### src/rtl/ana_pad_switch_seq.sv
// ana_pad_switch_seq: break-before-make sequencer for one-hot analog pad switch enables.
// Optional clamp_en output is enabled by defining ANA_SW_CLAMP_EN.
module ana_pad_switch_seq #(
  parameter int CHANNELS      = 4,
  parameter int DEAD_CYCLES   = 4,
  parameter int SETTLE_CYCLES = 16,
  parameter int CNT_W         = 8,
  localparam int SEL_W        = $clog2(CHANNELS)
) (
  input  logic                clk,
  input  logic                rst,
  input  logic                req_valid,
  output logic                req_ready,
  input  logic [SEL_W-1:0]    req_sel,
  input  logic                req_off,
  output logic [CHANNELS-1:0] sw_en,
  output logic [SEL_W-1:0]    cur_sel,
  output logic                settled,
  output logic                busy,
  output logic                err
`ifdef ANA_SW_CLAMP_EN
  , output logic              clamp_en
`endif
);
  localparam int MAX_IV = (DEAD_CYCLES > SETTLE_CYCLES) ? DEAD_CYCLES : SETTLE_CYCLES;
  localparam logic [CNT_W-1:0] DEAD_M1   = CNT_W'(DEAD_CYCLES - 1);
  localparam logic [CNT_W-1:0] SETTLE_M1 = CNT_W'(SETTLE_CYCLES - 1);
  localparam logic [SEL_W:0]   CH_N      = (SEL_W + 1)'(CHANNELS);
  if (CHANNELS < 2 || CHANNELS > 16) begin : g_bad_channels
    $error("CHANNELS must be in 2..16");
  end
  if (DEAD_CYCLES < 1 || SETTLE_CYCLES < 1) begin : g_bad_interval
    $error("DEAD_CYCLES and SETTLE_CYCLES must be >= 1");
  end
  if ((2 ** CNT_W) - 1 < MAX_IV) begin : g_bad_cnt_w
    $error("CNT_W too narrow for DEAD_CYCLES/SETTLE_CYCLES");
  end
  typedef enum logic [1:0] {IDLE, BREAK, MAKE, ON} state_t;
  state_t              r_state, w_state_nx;
  logic [CNT_W-1:0]    r_cnt, w_cnt_nx;
  logic [SEL_W-1:0]    r_sel, w_sel_nx;
  logic                r_off, w_off_nx;
  logic                w_acc, w_oor, w_nop, w_err_nx;
  logic [CHANNELS-1:0] w_dec;
  logic [CHANNELS-1:0] r_sw_en;
  logic                r_settled, r_busy, r_err;
  assign req_ready = (r_state == IDLE) || (r_state == ON);
  assign sw_en     = r_sw_en;
  assign cur_sel   = r_sel;
  assign settled   = r_settled;
  assign busy      = r_busy;
  assign err       = r_err;
  assign w_dec     = {{(CHANNELS-1){1'b0}}, 1'b1} << w_sel_nx;
  always_comb begin
    w_acc      = req_valid && req_ready;
    w_oor      = !req_off && ({1'b0, req_sel} >= CH_N);
    w_nop      = w_oor || (req_off && r_state == IDLE) ||
                 (!req_off && r_state == ON && req_sel == r_sel);
    w_err_nx   = w_acc && w_oor;
    w_state_nx = r_state;
    w_cnt_nx   = r_cnt;
    w_sel_nx   = r_sel;
    w_off_nx   = r_off;
    if (w_acc && !w_nop) begin
      w_state_nx = BREAK;
      w_cnt_nx   = DEAD_M1;
      w_off_nx   = req_off;
      w_sel_nx   = req_off ? r_sel : req_sel;
    end else if (r_state == BREAK) begin
      w_state_nx = (r_cnt != '0) ? BREAK : (r_off ? IDLE : MAKE);
      w_cnt_nx   = (r_cnt != '0) ? r_cnt - 1'b1 : SETTLE_M1;
    end else if (r_state == MAKE) begin
      w_state_nx = (r_cnt != '0) ? MAKE : ON;
      w_cnt_nx   = (r_cnt != '0) ? r_cnt - 1'b1 : r_cnt;
    end
  end
`ifdef ANA_SW_CLAMP_EN
  logic r_clamp;
  assign clamp_en = r_clamp;
`endif
  // Outputs are registered from the next state so they move on the same edge as the state.
  always_ff @(posedge clk) begin
    if (rst) begin
      r_state   <= IDLE;
      r_cnt     <= '0;
      r_sel     <= '0;
      r_off     <= 1'b0;
      r_sw_en   <= '0;
      r_settled <= 1'b0;
      r_busy    <= 1'b0;
      r_err     <= 1'b0;
`ifdef ANA_SW_CLAMP_EN
      r_clamp   <= 1'b1;
`endif
    end else begin
      r_state   <= w_state_nx;
      r_cnt     <= w_cnt_nx;
      r_sel     <= w_sel_nx;
      r_off     <= w_off_nx;
      r_sw_en   <= (w_state_nx == MAKE || w_state_nx == ON) ? w_dec : '0;
      r_settled <= w_state_nx == ON;
      r_busy    <= w_state_nx == BREAK || w_state_nx == MAKE;
      r_err     <= w_err_nx;
`ifdef ANA_SW_CLAMP_EN
      r_clamp   <= w_state_nx == IDLE || w_state_nx == BREAK;
`endif
    end
  end
endmodule

### config.mk
export PLATFORM = ihp-sg13g2
export DESIGN_NAME = ana_pad_switch_seq
export DESIGN_NICKNAME = d
export VERILOG_FILES = /design/src/rtl/ana_pad_switch_seq.sv
export SDC_FILE = /design/constraint.sdc
export NUM_CORES = 1
export LEC_CHECK = 0
export BUFFER_PORTS_ARGS = -buffer_cell sg13g2_buf_2
export CORE_AREA = 24 24 87 90
export CTS_CLUSTER_DIAMETER = 150
export DETAILED_ROUTE_END_ITERATION = 12
export DIE_AREA = 0 0 111 114
export PLACE_DENSITY_LB_ADDON = 0.12
export SLEW_MARGIN = 20
export SYNTH_ARGS = -nofsm -noshare
export SYNTH_HDL_FRONTEND = slang
export SYNTH_SLANG_ARGS = --single-unit
### constraint.sdc
create_clock -name clk -period 1.2 [get_ports clk]
set_input_delay 0.06 -clock clk [delete_from_list [all_inputs] [get_ports clk]]
set_output_delay 0.06 -clock clk [all_outputs]
set_load 0.1 [all_outputs]
### ihp-sg13g2_excerpts/config.mk
# From ihp-sg13g2/config.mk (excerpt)
# The design's config.mk overrides what is set with ?=.
export DONT_USE_CELLS += \
sg13g2_lgcp_1 \
sg13g2_sighold \
sg13g2_slgcp_1 \
sg13g2_dfrbp_2
export MIN_ROUTING_LAYER    ?= Metal2
export MAX_ROUTING_LAYER    ?= Metal5
### ihp-sg13g2_excerpts/tech.lef
# From ihp-sg13g2/lef/sg13g2_tech.lef (excerpt)
LAYER Metal2
  TYPE ROUTING ;
  DIRECTION VERTICAL ;
  PITCH 0.48 ;
  WIDTH 0.20 ;
END Metal2
LAYER Metal3
  TYPE ROUTING ;
  DIRECTION HORIZONTAL ;
  PITCH 0.42 ;
  WIDTH 0.20 ;
END Metal3
LAYER Metal4
  TYPE ROUTING ;
  DIRECTION VERTICAL ;
  PITCH 0.48 ;
  WIDTH 0.20 ;
END Metal4
LAYER Metal5
  TYPE ROUTING ;
  DIRECTION HORIZONTAL ;
  PITCH 0.42 ;
  WIDTH 0.20 ;
END Metal5
# From ihp-sg13g2/lef/sg13g2_stdcell.lef (excerpt)
SITE CoreSite
  CLASS CORE ;
  SIZE 0.48 BY 3.78 ;
END CoreSite
### ihp-sg13g2_excerpts/setRC.tcl
# From ihp-sg13g2/setRC.tcl (excerpt)
# kohm/um and pF/um, for estimates until the routed wires are extracted.
set_layer_rc -layer Metal2 -resistance 2.53519E-03 -capacitance 1.69121E-04
set_layer_rc -layer Metal3 -resistance 1.54329E-03 -capacitance 1.82832E-04
set_layer_rc -layer Metal4 -resistance 6.31424E-04 -capacitance 1.66454E-04
set_layer_rc -layer Metal5 -resistance 6.84051E-04 -capacitance 8.57431E-05
set_wire_rc -signal -resistance 2.07259E-03 -capacitance 1.73072E-04
set_wire_rc -clock -resistance 2.48603E-03 -capacitance 1.44812E-04
### ihp-sg13g2_excerpts/cells.lib
/* An excerpt, not the whole library; the values are those that the flow read. Cells: for some kinds
   of gate, the type with the most total area after synthesis of the first run. It also covers part
   of the worst setup path after layout of the first run. Some of that path's arcs have their delay
   table, with only the index points near the path's slews and loads. Other cells, attributes and
   tables are omitted. */
/* ihp-sg13g2/lib/sg13g2_stdcell_typ_1p20V_25C.lib */
library (sg13g2_stdcell_typ_1p20V_25C) {
  delay_model : table_lookup;
  capacitive_load_unit (1,pf);
  leakage_power_unit : "1pW";
  time_unit : "1ns";
  voltage_unit : "1V";
  input_threshold_pct_fall : 50;
  input_threshold_pct_rise : 50;
  nom_temperature : 25;
  nom_voltage : 1.2;
  output_threshold_pct_fall : 50;
  output_threshold_pct_rise : 50;
  slew_lower_threshold_pct_fall : 20;
  slew_lower_threshold_pct_rise : 20;
  slew_upper_threshold_pct_fall : 80;
  slew_upper_threshold_pct_rise : 80;
  operating_conditions (sg13g2_stdcell_typ_1p20V_25C) {
    process : 1;
    temperature : 25;
    voltage : 1.2;
  }
  lu_table_template (TIMING_DELAY_7x7ds1) {
    variable_1 : input_net_transition;
    variable_2 : total_output_net_capacitance;
  }
  cell (sg13g2_a21oi_1) {
    area : 9.072;
    cell_leakage_power : 114.477;
    pin (Y) {
      direction : "output";
      function : "!((A1*A2)+B1)";
      max_capacitance : 0.3;
      timing () {
        related_pin : "A1";
        timing_sense : negative_unate;
        timing_type : combinational;
        cell_rise (TIMING_DELAY_7x7ds1) {
          index_1 ("0.0186, 0.0966");
          index_2 ("0.001, 0.0234");
          values ( \
            "0.0469102, 0.178703", \
            "0.0726478, 0.211162" \
          );
        }
      }
    }
    pin (A1) {
      direction : "input";
      capacitance : 0.00301392;
    }
    pin (A2) {
      direction : "input";
      capacitance : 0.00304949;
    }
    pin (B1) {
      direction : "input";
      capacitance : 0.00287829;
    }
  }
  cell (sg13g2_buf_1) {
    area : 7.2576;
    pin (X) {
      direction : "output";
      function : "A";
      max_capacitance : 0.3;
      timing () {
        related_pin : "A";
        timing_sense : positive_unate;
        timing_type : combinational;
        cell_rise (TIMING_DELAY_7x7ds1) {
          index_1 ("0.174, 0.3294");
          index_2 ("0.001, 0.0234, 0.039");
          values ( \
            "0.103788, 0.170779, 0.214343", \
            "0.132908, 0.202704, 0.246186" \
          );
        }
        cell_fall (TIMING_DELAY_7x7ds1) {
          index_1 ("0.0186, 0.0966, 0.174");
          index_2 ("0.001, 0.0234");
          values ( \
            "0.0526983, 0.107891", \
            "0.0854813, 0.142136", \
            "0.105421, 0.163464" \
          );
        }
      }
    }
    pin (A) {
      direction : "input";
      capacitance : 0.00226339;
    }
  }
  cell (sg13g2_dfrbpq_1) {
    area : 48.9888;
    cell_leakage_power : 510.516;
    pin (Q) {
      direction : "output";
      function : "IQ";
      max_capacitance : 0.3;
      timing () {
        related_pin : "CLK";
        timing_sense : non_unate;
        timing_type : rising_edge;
        cell_fall (TIMING_DELAY_7x7ds1) {
          index_1 ("0.0186, 0.0966");
          index_2 ("0.001, 0.0234");
          values ( \
            "0.154285, 0.209118", \
            "0.191894, 0.246853" \
          );
        }
      }
    }
    pin (CLK) {
      direction : "input";
      capacitance : 0.00276968;
    }
    pin (D) {
      direction : "input";
      capacitance : 0.00141962;
    }
    pin (RESET_B) {
      direction : "input";
      capacitance : 0.00508666;
    }
    ff (IQ,IQN) {
      clear : "RESET_B'";
      clocked_on : "CLK";
      next_state : "D";
    }
  }
  cell (sg13g2_nand2b_1) {
    area : 9.072;
    pin (Y) {
      direction : "output";
      function : "!(!A_N*B)";
      max_capacitance : 0.3;
      timing () {
        related_pin : "B";
        timing_sense : negative_unate;
        timing_type : combinational;
        cell_fall (TIMING_DELAY_7x7ds1) {
          index_1 ("0.0186, 0.0966");
          index_2 ("0.001, 0.0234");
          values ( \
            "0.0378554, 0.132506", \
            "0.0611691, 0.167966" \
          );
        }
      }
    }
    pin (A_N) {
      direction : "input";
      capacitance : 0.00224218;
    }
    pin (B) {
      direction : "input";
      capacitance : 0.00302537;
    }
  }
  cell (sg13g2_nor2_1) {
    area : 7.2576;
    cell_leakage_power : 82.9235;
    pin (Y) {
      direction : "output";
      function : "!(A+B)";
      max_capacitance : 0.3;
    }
    pin (A) {
      direction : "input";
      capacitance : 0.00304068;
    }
    pin (B) {
      direction : "input";
      capacitance : 0.00291906;
    }
  }
  cell (sg13g2_nor3_2) {
    area : 16.3296;
    pin (Y) {
      direction : "output";
      function : "!(A+B+C)";
      max_capacitance : 0.6;
      timing () {
        related_pin : "C";
        timing_sense : negative_unate;
        timing_type : combinational;
        cell_rise (TIMING_DELAY_7x7ds1) {
          index_1 ("0.0186, 0.0966");
          index_2 ("0.001, 0.0468");
          values ( \
            "0.0462979, 0.253526", \
            "0.0695274, 0.282839" \
          );
        }
      }
    }
    pin (A) {
      direction : "input";
      capacitance : 0.00575969;
    }
    pin (B) {
      direction : "input";
      capacitance : 0.0057518;
    }
    pin (C) {
      direction : "input";
      capacitance : 0.00557185;
    }
  }
  cell (sg13g2_nor4_2) {
    area : 21.7728;
    pin (Y) {
      direction : "output";
      function : "!(A+B+C+D)";
      max_capacitance : 0.6;
      timing () {
        related_pin : "A";
        timing_sense : negative_unate;
        timing_type : combinational;
        cell_rise (TIMING_DELAY_7x7ds1) {
          index_1 ("0.0186, 0.0966");
          index_2 ("0.001, 0.0468");
          values ( \
            "0.111204, 0.386114", \
            "0.13666, 0.41212" \
          );
        }
      }
    }
    pin (A) {
      direction : "input";
      capacitance : 0.00575888;
    }
    pin (B) {
      direction : "input";
      capacitance : 0.00571716;
    }
    pin (C) {
      direction : "input";
      capacitance : 0.00567206;
    }
    pin (D) {
      direction : "input";
      capacitance : 0.00553397;
    }
  }
}
Word level (Yosys, flattened, before mapping). Cells that the tools add are included.

Input bits: 6. Register bits after elaboration: 19. Output and inout port bits: 10. Word-level logic and storage cells: 52.

Bitwise operators: 1. Reduce and logical (&&, ||, !) cells: 21. Shifts and indexed selects: 1. Add/subtract/negate cells: 1. Equal/unequal tests: 7. Mux-type cells: 13.

Operators with widths (number): 8-bit two-way mux (4); 2-bit two-way mux (8); 2-bit equality test (second input constant) (4); 8-bit nonzero test (1); 8-bit by 1-bit subtractor with 8-bit output (second input constant) (1); 3-bit nonzero test (2); 1-bit logical AND (5); 2-bit by 1-bit equality test with 1-bit output (second input constant) (2); 1-bit logical OR (4); 2-bit AND reduction (2); 2-bit nonzero test (2); 2-bit OR reduction (2); 1-bit by 2-bit << shifter with 4-bit output (first input constant) (1); 2-bit equality test (1); 1-bit zero test (2); 2-bit zero test (1); 1-bit two-way mux (1); 1-bit inverter (1).

Logic depth before layout (Yosys ltp). Gate-level depths: netlist of the first run.

Depth in word-level cells: 11. Depth in mapped cells: 5. Mapped depth without buffers: 5.

Least setup slack after synthesis of the first run. OpenSTA, ideal clock, no wires.

Path kind: reg2reg. Start point: reg r_state[1]. End point: reg r_sw_en[3] (netlist: sw_en[3]). Slack: -503 ps. Setup time: 124 ps. Data arrival time: 1579 ps. Cell stages (with the launch flop): 6. Cells stage by stage: dfrbpq_1 > xnor2_1 > nand3b_1 > mux2_1 > nand2b_1 > nor2_1.

RTL lines: start, declared (RTL line 39) `state_t r_state, w_state_nx;`; start signal, assigned (RTL line 96) `r_state <= w_state_nx;`; 2-bit equality test or 2-bit zero test (tied branches) (RTL line 47) `assign req_ready = (r_state == IDLE) || (r_state == ON);`; 1-bit logical OR * (RTL line 47); named net req_ready (RTL line 13) `output logic req_ready,`; 1-bit logical AND * (RTL line 55) `w_acc = req_valid && req_ready;`; 1-bit logical AND * (RTL line 64) `if (w_acc && !w_nop) begin`; 2-bit two-way mux (RTL line 64); 2-bit equality test (RTL line 100) `r_sw_en <= (w_state_nx == MAKE || w_state_nx == ON) ? w_dec : '0;`; 1-bit logical OR (RTL line 100); 1-bit inverter (no source line); 2-bit OR reduction (no source line); end signal, assigned (RTL line 100); end, declared (RTL line 45) `logic [CHANNELS-1:0] r_sw_en;`.

Mark *: on every way through the listed nets, which the timed path passes. The rest lies on a longest branch. A chain may end at the register's enable or synchronous reset.

Final worst setup path of the first run.
Start point: reg r_cnt[3]. End point: reg r_cnt[5].

Cells in the longest elaborated chain, start to end: 4.

Ends and longest elaborated chain: start, declared (RTL line 40) `logic [CNT_W-1:0] r_cnt, w_cnt_nx;`; start signal, assigned (RTL line 97) `r_cnt <= w_cnt_nx;`; 8-bit by 1-bit subtractor with 8-bit output (RTL line 71, 74); 8-bit two-way mux (RTL line 74) `w_cnt_nx = (r_cnt != '0) ? r_cnt - 1'b1 : r_cnt;`; 8-bit two-way mux (RTL line 72) `end else if (r_state == MAKE) begin`; 8-bit two-way mux (RTL line 69) `end else if (r_state == BREAK) begin`.

Parallel ways exist; a longest one is shown, timed or not. The select of a mux whose other input is x is not followed.

Cells and area after synthesis of the first run, for the excerpt's cell types.
Instances and area: dfrbpq_1 (number 19, area of all instances 930.8 um2); nor2_1 (number 14, area of all instances 101.6 um2); a21oi_1 (number 9, area of all instances 81.6 um2); nor4_2 (number 2, area of all instances 43.5 um2); nand2b_1 (number 4, area of all instances 36.3 um2); nor3_2 (number 1, area of all instances 16.3 um2); buf_1 (number 2, area of all instances 14.5 um2); other types (19) (number 48, area of all instances 500.8 um2); all cells (number 99, area of all instances 1725.5 um2).

Worst setup path after layout of the first run, arc by arc. Loads are pin plus wire capacitance. Wire resistance can move a delay away from a plain table lookup.

Path kind: reg2reg. Launch clock arrival: 0.1902 ns.

Arcs: dfrbpq_1 (arc CLK to Q, edges rise to fall, input wire delay 0.0000 ns, input transition 0.0671 ns, load 0.0147 pF, cell delay 0.2112 ns, output arrival 0.4014 ns); nor4_2 (arc A to Y, edges fall to rise, input wire delay 0.0002 ns, input transition 0.0533 ns, load 0.0151 pF, cell delay 0.2070 ns, output arrival 0.6086 ns); buf_1 (arc A to X, edges rise to rise, input wire delay 0.0002 ns, input transition 0.1824 ns, load 0.0051 pF, cell delay 0.1176 ns, output arrival 0.7263 ns); nand2b_1 (arc B to Y, edges rise to fall, input wire delay 0.0000 ns, input transition 0.0361 ns, load 0.0142 pF, cell delay 0.1006 ns, output arrival 0.8269 ns); buf_1 (arc A to X, edges fall to fall, input wire delay 0.0001 ns, input transition 0.0936 ns, load 0.0141 pF, cell delay 0.1172 ns, output arrival 0.9442 ns); nor3_2 (arc C to Y, edges fall to rise, input wire delay 0.0001 ns, input transition 0.0532 ns, load 0.0074 pF, cell delay 0.0860 ns, output arrival 1.0303 ns); nand2b_1 (arc B to Y, edges rise to fall, input wire delay 0.0001 ns, input transition 0.0851 ns, load 0.0044 pF, cell delay 0.0735 ns, output arrival 1.1038 ns); a21oi_1 (arc A1 to Y, edges fall to rise, input wire delay 0.0000 ns, input transition 0.0449 ns, load 0.0029 pF, cell delay 0.0668 ns, output arrival 1.1707 ns).

Data arrival time: 1.1707 ns. Data required time: 1.2641 ns. Slack: 0.0934 ns.

==> results.txt, run 1 <==
Status - complete, no violations
Number of setup violations in the final report - 0
Final min period - 1.11 ns
Footprint of the flip-flops and latches - 943 um^2
Worst Reg-to-Reg Cells - 7
Area of the multi-input gates - 724 um^2
Worst slew slack as a fraction of its limit - 91.3%
Sequential cell area fraction in the yosys report - 53.9%
Die area - 12,700 um^2
Die Height - 114 um
End-of-flow core utilization - 55.4%
TritonCTS clock tree - built
H-tree levels - 2
Flip-flop cell with the highest count after synthesis - sg13g2_dfrbpq_1
Count of unique library cells instantiated by Yosys - 26
Overall via count from detail_route - 732
Number of antenna-violating nets in the routed design - 0
Detail-routed via count per cell - 5.08
Max Slew Vio Count - 0
Post-cts hold buffer count - 0
Global-route congestion overflow total - 0
Number of optimization iterations in the first detailed-route pass - 3
Relative area change from synthesis to final layout - 22.1%
Remaining routing DRC violations - 0
Reg-to-reg startpoint - r_cnt[3]
Crit path max-delay cell type - sg13g2_dfrbpq_1
Cell leakage power - 0.115 uW
Clock latency at the later pin of the worst-skew pair - 0.19 ns
Clock slew at reported path FFs - 0.07 ns
Maximum net fanout on the critical path - 4
Aggregate negative setup slack - 0 ns
Worst Skew - 0.0118 ns
Fraction of final layout cells with drive strength greater than 1 - 22.9%
Commonest non-fill, non-tap cells in the layout - sg13g2_buf_2, sg13g2_tiehi, sg13g2_nor2_1, sg13g2_dfrbpq_1, sg13g2_inv_1
Number of primary I/O pins - 16
Well Taps - 0
Max-cap violations - 0
Ratio of final minimum period to clock period - 92.2%
Class of the most critical setup path - flop to flop
Number of global-route vias before repair - 746
Ordered cell list for the critical path - nor4_2 -> buf_1 -> nand2b_1 -> buf_1 -> nor3_2 -> nand2b_1 -> a21oi_1
Slack of the worst reg-to-reg path - 0.09 ns
# diodes - 0
Net count, final - 149
Post-synthesis instance area - 1730 um^2
Aggregate routed wire length - 2700 um
RSZ-0062 raised after global routing - true
Max Fclk - 904 MHz
Number of standard cells after synthesis - 99
Total track usage - 3.14%
Hpwl dp - 2050 um
Drt first-iter violations - 45
Max-fanout violation count - 0
Non-filler instance count after layout - 144
Power Total - 1430 uW
Layout filler cell count - 211
Per-cell routed wire length - 18.7 um
Hold Startpoint - rst
Worst IR drop on VDD - 10,400 uV
Type of the worst min-delay path - input port to flop
Initial cell density of the core - 45.4%
Maximum number of pins on one net before global-route repair - 9
Number of sinks handled by clock tree synthesis - 19
Number of buffers added by the clock tree synthesis step - 5
Crit path DAT - 1.17 ns
Clock root buffer - sg13g2_buf_2
Number of buffers added on ports - 14
Weighted congestion at the end of routability-driven global placement - 0.512
Mean area per synthesized cell - 17.4 um^2
Origin of the worst setup path - r_cnt[3]
Commonest non-fill, non-tap cell in the layout - sg13g2_buf_2
Maximum single-stage delay on the critical path - 0.21 ns
Hold Crit Depth - 2
Placed Instances - 132
CP startpoint kind - flop
Worst hold-check slack - 0.0350 ns
Area of the core region - 3800 um^2
Total count of hold-check failures in the final report - 0
Sink of the worst hold path - r_state[1]
Horizontal die dimension - 111 um
Flops & latches, synth - 19
Rows - 16
Buffer levels on the longest clock path - 2
Required arrival time at the worst endpoint - 1.26 ns
Ratio of total power to cell area - 680 nW/um^2
Measured slew at the worst slew-check pin - 0.219 ns
Critical path capture point type - flop
RR Endpoint - r_cnt[5]
First-pass GRT wire length - 4190 um
Yosys warnings - 1
Antenna violations before repair - 0
==> area by class of cell <==
| cell class | instances | share of cell area [%] |
|---|---|---|
| Inverter | 9 | 2.33 |
| Tie cell | 20 | 6.89 |
| Clock inverter | 1 | 0.258 |
| Clock buffer | 7 | 2.84 |
| Sequential cell | 19 | 44.8 |
| Timing Repair Buffer | 21 | 8.53 |
| Multi-Input combinational cell | 67 | 34.4 |
==> sequential cells by signal, indices dropped and copies added (netlist names) <==
name	flops
sw_en	4
r_cnt	8
r_off	1
r_state	2
cur_sel	2
settled	1
busy	1
==> where the power goes <==
| part | total (uW) | switching [uW] | internal [uW] |
|---|---|---|---|
| clock | 243 | 139 | 104 |
| sequential | 933 | 25.2 | 908 |
| combinational | 255 | 162 | 93.6 |
==> cell usage after synthesis (2+ instances only) <==
cell	n	share of area, %
sg13g2_dfrbpq_1	19	54
sg13g2_nor2_1	14	5.9
sg13g2_a21oi_1	9	4.7
sg13g2_inv_1	9	2.8
sg13g2_o21ai_1	5	2.6
sg13g2_mux2_1	4	4.2
sg13g2_nand2b_1	4	2.1
sg13g2_nor2b_1	4	2.1
sg13g2_nand2_1	3	1.3
sg13g2_nor3_1	3	1.6
sg13g2_xor2_1	3	2.5
sg13g2_a21o_1	2	1.5
sg13g2_a221oi_1	2	1.7
sg13g2_and2_1	2	1.1
sg13g2_buf_1	2	0.84
sg13g2_nor4_2	2	2.5
sg13g2_or3_1	2	1.5
sg13g2_xnor2_1	2	1.7
==> stage by stage <==
| step | worst slack [ns] | cell area, um^2 |
|---|---|---|
| detailed placement | 0.0861 | 2000 |
| finish | 0.0933 | 2110 |
| CTS | 0.0668 | 2070 |
| global route | -0.0236 | 2110 |
| global placement | 0.104 | 2000 |
| floorplan | -0.478 | 1870 |
==> cell families after synthesis <==
logic type | Yosys count | share of synthesized area [%]
compound gates | 18 | 10.5
xor+xnor | 5 | 4.21
buf+inv | 11 | 3.68
flops | 19 | 53.9
mux | 4 | 4.21
other cells | 2 | 0.841
simple gates | 40 | 22.6
==> worst max-delay path by stage <==
stage	slack, ns	end
floorplan	-0.48	sw_en[3]
global placement	0.10	r_cnt[1]
detailed placement	0.09	r_cnt[1]
CTS	0.07	r_cnt[1]
global route	-0.02	sw_en[1]
finish	0.09	r_cnt[5]
==> critical path: cells and delay by family (launching register included) <==
kind / cells / cell delay, ns
AOI/OAI and AO/OA: 1 / 0.07
buffers and inverters: 2 / 0.24
DFF: 1 / 0.21
and+or+nand+nor: 4 / 0.47
==> layer usage <==
layer | routed length, um | GRT usage [%]
Metal3 | 1250 | 5.26
Metal4 | 29 | 0
Metal5 | 0 | 0
Metal2 | 1420 | 7.60
==> repair_timing <==
| item | CTS | global route |
|---|---|---|
| setup endpoints to repair | 0 | 7 |
| setup buffers | 0 | 4 |
| gates resized for setup | 0 | 3 |
(Power assumes the default switching activity.)
==> run 2, diff against run 1 <==
- BUFFER_PORTS_ARGS: -buffer_cell sg13g2_buf_2 -> -buffer_cell sg13g2_buf_1
- REMOVE_ABC_BUFFERS: not set -> 1
==> results.txt, run 2 (synthesis gave the netlist of run 1 again) <==
Overall via count from detail_route - 735
Status - complete, no violations
Final WS setup - 0.0763 ns
RSZ-0062 raised after global routing - true
Number of buffers added by the clock tree synthesis step - 5
Number of buffers added on ports - 14
Class of the most critical setup path - flop to flop
Rows - 16
Maximum number of pins on one net before global-route repair - 9
Max-fanout violation count - 0
Area of the core region - 3800 um^2
Horizontal die dimension - 111 um
Max Fclk - 890 MHz
Commonest non-fill, non-tap cell in the layout - sg13g2_tiehi
Total count of hold-check failures in the final report - 0
Post-cts hold buffer count - 0
Max Slew Vio Count - 0
Number of optimization iterations in the first detailed-route pass - 4
Number of setup violations in the final report - 0
Commonest non-fill, non-tap cells in the layout - sg13g2_tiehi, sg13g2_dfrbpq_1, sg13g2_buf_1, sg13g2_nor2_1, sg13g2_inv_1
Worst IR drop on VDD - 4310 uV
Total track usage - 3.20%
Relative area change from synthesis to final layout - 18.0%
Well Taps - 0
Aggregate routed wire length - 2750 um
H-tree levels - 2
Initial cell density of the core - 45.4%
Slack of the worst reg-to-reg path - 0.08 ns
Layout filler cell count - 215
Number of global-route vias before repair - 765
Final min period - 1.12 ns
Cell area after placement - 1970 um^2
Footprint of the flip-flops and latches - 933 um^2
Number of sinks handled by clock tree synthesis - 19
Remaining routing DRC violations - 0
Maximum single-stage delay on the critical path - 0.23 ns
End-of-flow core utilization - 53.5%
Buffer levels on the longest clock path - 2
Number of buffers and inverters on the critical path - 1
Detail-routed via count per cell - 5.25
Antenna violations before repair - 0
Crit path max-delay cell type - sg13g2_dfrbpq_1
Required arrival time at the worst endpoint - 1.27 ns
Dpl ws - 0.0771 ns
Maximum net fanout on the critical path - 5
Final design instance area without fill - 2040 um^2
Measured slew at the worst slew-check pin - 0.426 ns
Number of antenna-violating nets in the routed design - 0
Global-route congestion overflow total - 0
Die area - 12,700 um^2
TritonCTS clock tree - built
Cell leakage power - 0.118 uW
Clock root buffer - sg13g2_buf_2
Critical path capture point type - flop
Drt first-iter violations - 77
Weighted congestion at the end of routability-driven global placement - 0.512
Metal3 layer wire length in the routed design - 1260 um
Hpwl dp - 2150 um
Type of the worst min-delay path - input port to flop
# diodes - 0
Ratio of final minimum period to clock period - 93.6%
Clock slew at reported path FFs - 0.06 ns
Worst Skew - 0.00781 ns
Area of the multi-input gates - 717 um^2
Crit path DAT - 1.19 ns
Max reg flops - 8
Register with the most flip-flops - r_cnt
Metal2 routed wirelength after detailed routing - 1460 um
Max-cap violations - 0
Ratio of total power to cell area - 687 nW/um^2
Per-cell routed wire length - 19.6 um
Fraction of final layout cells with drive strength greater than 1 - 9.29%
Net count, final - 147
Number of primary I/O pins - 16
CP startpoint kind - flop
DR WL Metal4 - 32 um
Top delay family on crit path - simple AND/OR/NAND/NOR gates
Worst slew slack as a fraction of its limit - 83.0%
Clock latency at the later pin of the worst-skew pair - 0.19 ns
First-pass GRT wire length - 4260 um
Ordered cell list for the critical path - nor4_2 -> nand4_1 -> a221oi_1 -> buf_2 -> nand2b_1 -> nor2_1
Die Height - 114 um
==> run 2: changes by cell type in the layout (fill, tap and decap cells not counted), sizes merged <==
cell  previous run  this run
buf             28        24
==> run 2: final cells by class <==
class,instances,share of cell area (%)
tie cells,20,7.13
clock buffers,5,2.23
inverters,9,2.41
flip-flops and latches,19,45.8
repair buffers,19,6.95
multi-input cells,67,35.2
clock inverters,1,0.267
==> run 2: repair_timing <==
action | CTS | global route
setup buffers | 0 | 1
gates resized for setup | 0 | 1
setup endpoints to repair | 0 | 7
==> run 2: power breakdown <==
| part | switching [uW] | internal, uW |
|---|---|---|
| Sequential | 23.8 | 905 |
| Clock | 138 | 85.4 |
| Combinational | 162 | 84.6 |
| Total | 323 | 1080 |
==> run 2: worst paths after layout <==
path | end | depth (start not counted) | startpoint
max | sw_en[1] | 6 | r_cnt[6]
min | cur_sel[1] | 2 | rst
max reg2reg | sw_en[1] | 6 | r_cnt[6]
min reg2reg | r_cnt[7] | 2 | r_cnt[7]
==> run 2: layer usage <==
layer,global-route usage (%),up-vias,part of all wire [%]
Metal5,0,-,0
Metal4,0,0,1.2
Metal3,5.06,12,46
Metal2,8.14,316,53
Metal1,-,407,-
==> run 2: metrics by stage <==
stage / hold slack, ns / cells / power [uW] / setup TNS, ns
2_1_floorplan: 0.113 / 115 / 1140 / -3.99
3_3_place_gp: 0.271 / 133 / 1180 / 0
3_5_place_dp: 0.272 / 133 / 1190 / 0
4_1_cts: 0.0607 / 139 / 1400 / 0
5_1_grt: 0.0572 / 140 / 1450 / -0.0587
6_report: 0.0616 / 140 / 1400 / 0
==> run 3, diff against run 2 <==
- BUFFER_PORTS_ARGS: -buffer_cell sg13g2_buf_1 -> not set
- DONT_BUFFER_PORTS: not set -> 1
- REMOVE_ABC_BUFFERS: 1 -> not set
==> results.txt, run 3 (synthesis gave the netlist of run 1 again) <==
Worst Skew - 0.0131 ns
Die Height - 114 um
Clock latency at the later pin of the worst-skew pair - 0.20 ns
Buffer levels on the longest clock path - 2
Dpl ws - 0.107 ns
Final WS setup - 0.0988 ns
Commonest non-fill, non-tap cell in the layout - sg13g2_tiehi
Total count of hold-check failures in the final report - 0
Hpwl dp - 2070 um
Clock root buffer - sg13g2_buf_2
Net Switching - 332 uW
Number of setup violations in the final report - 0
Hold Crit Depth - 2
Area of the core region - 3800 um^2
Per-cell routed wire length - 19.6 um
TritonCTS clock tree - built
Critical path capture point type - flop
Required arrival time at the worst endpoint - 1.26 ns
Max-cap violations - 0
Logic pwr share - 16.1%
Number of buffers added by the clock tree synthesis step - 5
Number of antenna-violating nets in the routed design - 0
Remaining routing DRC violations - 0
RSZ-0062 raised after global routing - false
Number of primary I/O pins - 16
Class of the most critical setup path - flop to flop
Maximum net fanout on the critical path - 6
Number of global-route vias before repair - 723
Aggregate negative setup slack - 0 ns
Worst slew slack as a fraction of its limit - 81.9%
Max Slew Vio Count - 0
Die area - 12,700 um^2
Ratio of final minimum period to clock period - 91.8%
Cell internal pwr - 1110 uW
Number of buffers added on ports - 0
Drt first-iter violations - 120
RR Endpoint - sw_en[3]
Overall via count from detail_route - 726
Net count, final - 146
Crit path DAT - 1.16 ns
Fraction of final layout cells with drive strength greater than 1 - 12.8%
Aggregate routed wire length - 2760 um
Weighted congestion at the end of routability-driven global placement - 0.506
Status - complete, no violations
Global-route congestion overflow total - 0
Number of optimization iterations in the first detailed-route pass - 3
Initial cell density of the core - 45.4%
Sink of the worst hold path - r_cnt[6]
Well Taps - 0
CP startpoint kind - flop
Max-fanout violation count - 0
Switch share - 23.1%
Max reg flops - 8
Commonest non-fill, non-tap cells in the layout - sg13g2_tiehi, sg13g2_buf_1, sg13g2_nor2_1, sg13g2_dfrbpq_1, sg13g2_inv_1
Antenna violations before repair - 0
Worst Reg-to-Reg Cells - 6
Detail-routed via count per cell - 5.15
H-tree levels - 2
Relative area change from synthesis to final layout - 19.8%
Final min period - 1.10 ns
Measured slew at the worst slew-check pin - 0.455 ns
Max Fclk - 908 MHz
Hold Startpoint - rst
First-pass GRT wire length - 4200 um
Clock power share - 17.3%
Number of sinks handled by clock tree synthesis - 19
Cell leakage power - 0.114 uW
Reg-to-reg startpoint - r_state[0]
Type of the worst min-delay path - input port to flop
Clock slew at reported path FFs - 0.07 ns
Total track usage - 3.18%
Slack of the worst reg-to-reg path - 0.1 ns
Ratio of total power to cell area - 696 nW/um^2
Horizontal die dimension - 111 um
Register with the most flip-flops - r_cnt
Part of the power in registers - 66.6%
Rows - 16
Worst IR drop on VDD - 2320 uV
# diodes - 0
Maximum number of pins on one net before global-route repair - 9
## run 3: power groups by stage
stage | combinational [uW] | clock [uW] | sequential, uW
final | 232 | 249 | 958
after global routing | 253 | 283 | 959
after CTS | 212 | 257 | 960
after detailed placement | 207 | 0 | 977
after global placement | 207 | 0 | 976
after floorplan | 160 | 0 | 984
## run 3: critical path, cell delays in order (launching register included)
cell,delay [ns]
sg13g2_dfrbpq_2,0.23
sg13g2_buf_1,0.09
sg13g2_xnor2_1,0.13
sg13g2_nand3b_1,0.14
sg13g2_mux2_1,0.18
sg13g2_nand2b_1,0.12
sg13g2_nor2_1,0.07
## run 3: layout make-up
cell class,instances,area (um^2)
Fill cell,219,1740
Multi-Input combinational cell,67,724
Timing Repair Buffer,18,143
Clock buffer,7,59.9
Clock inverter,1,5.44
Inverter,9,49.0
Sequential cell,19,940
Tie cell,20,145
## run 3: through the flow
step / instances / total power, uW / util (%) / area [um^2] / hold slack [ns]
after global placement: 123 / 1180 / 50.4 / 1920 / 0.122
after floorplan: 117 / 1140 / - / 1870 / 0.232
final: 141 / 1440 / 54.3 / 2070 / 0.0409
after CTS: 132 / 1430 / 52.5 / 2000 / 0.0456
after global routing: 141 / 1500 / 54.3 / 2070 / 0.0320
after detailed placement: 123 / 1180 / 50.4 / 1920 / 0.123
## run 3: how the worst max path moves through the flow
stage,cells past startpoint,startpoint,slack [ns],to
after floorplan,5,r_state[1],-0.48,sw_en[3]
after global placement,5,r_state[1],0.12,sw_en[1]
after detailed placement,5,r_state[1],0.11,sw_en[3]
after CTS,5,r_state[1],0.07,sw_en[3]
after global routing,5,r_cnt[1],0.007,sw_en[0]
final,6,r_state[0],0.1,sw_en[3]
## run 3: timing repair
action,CTS,global route
setup endpoints to repair,0,5
gates resized for setup,0,2
setup buffers,0,9
hold buffers,1,0
endpoints found under the hold margin,8,0
## run 3: metal layers
layer	global-route usage (%)	share of wire (%)	up-vias	routed length, um
Metal4	0	1.2	0	34
Metal5	0	0	-	0
Metal1	-	-	408	-
Metal2	7.10	51	312	1410
Metal3	5.77	48	6	1320
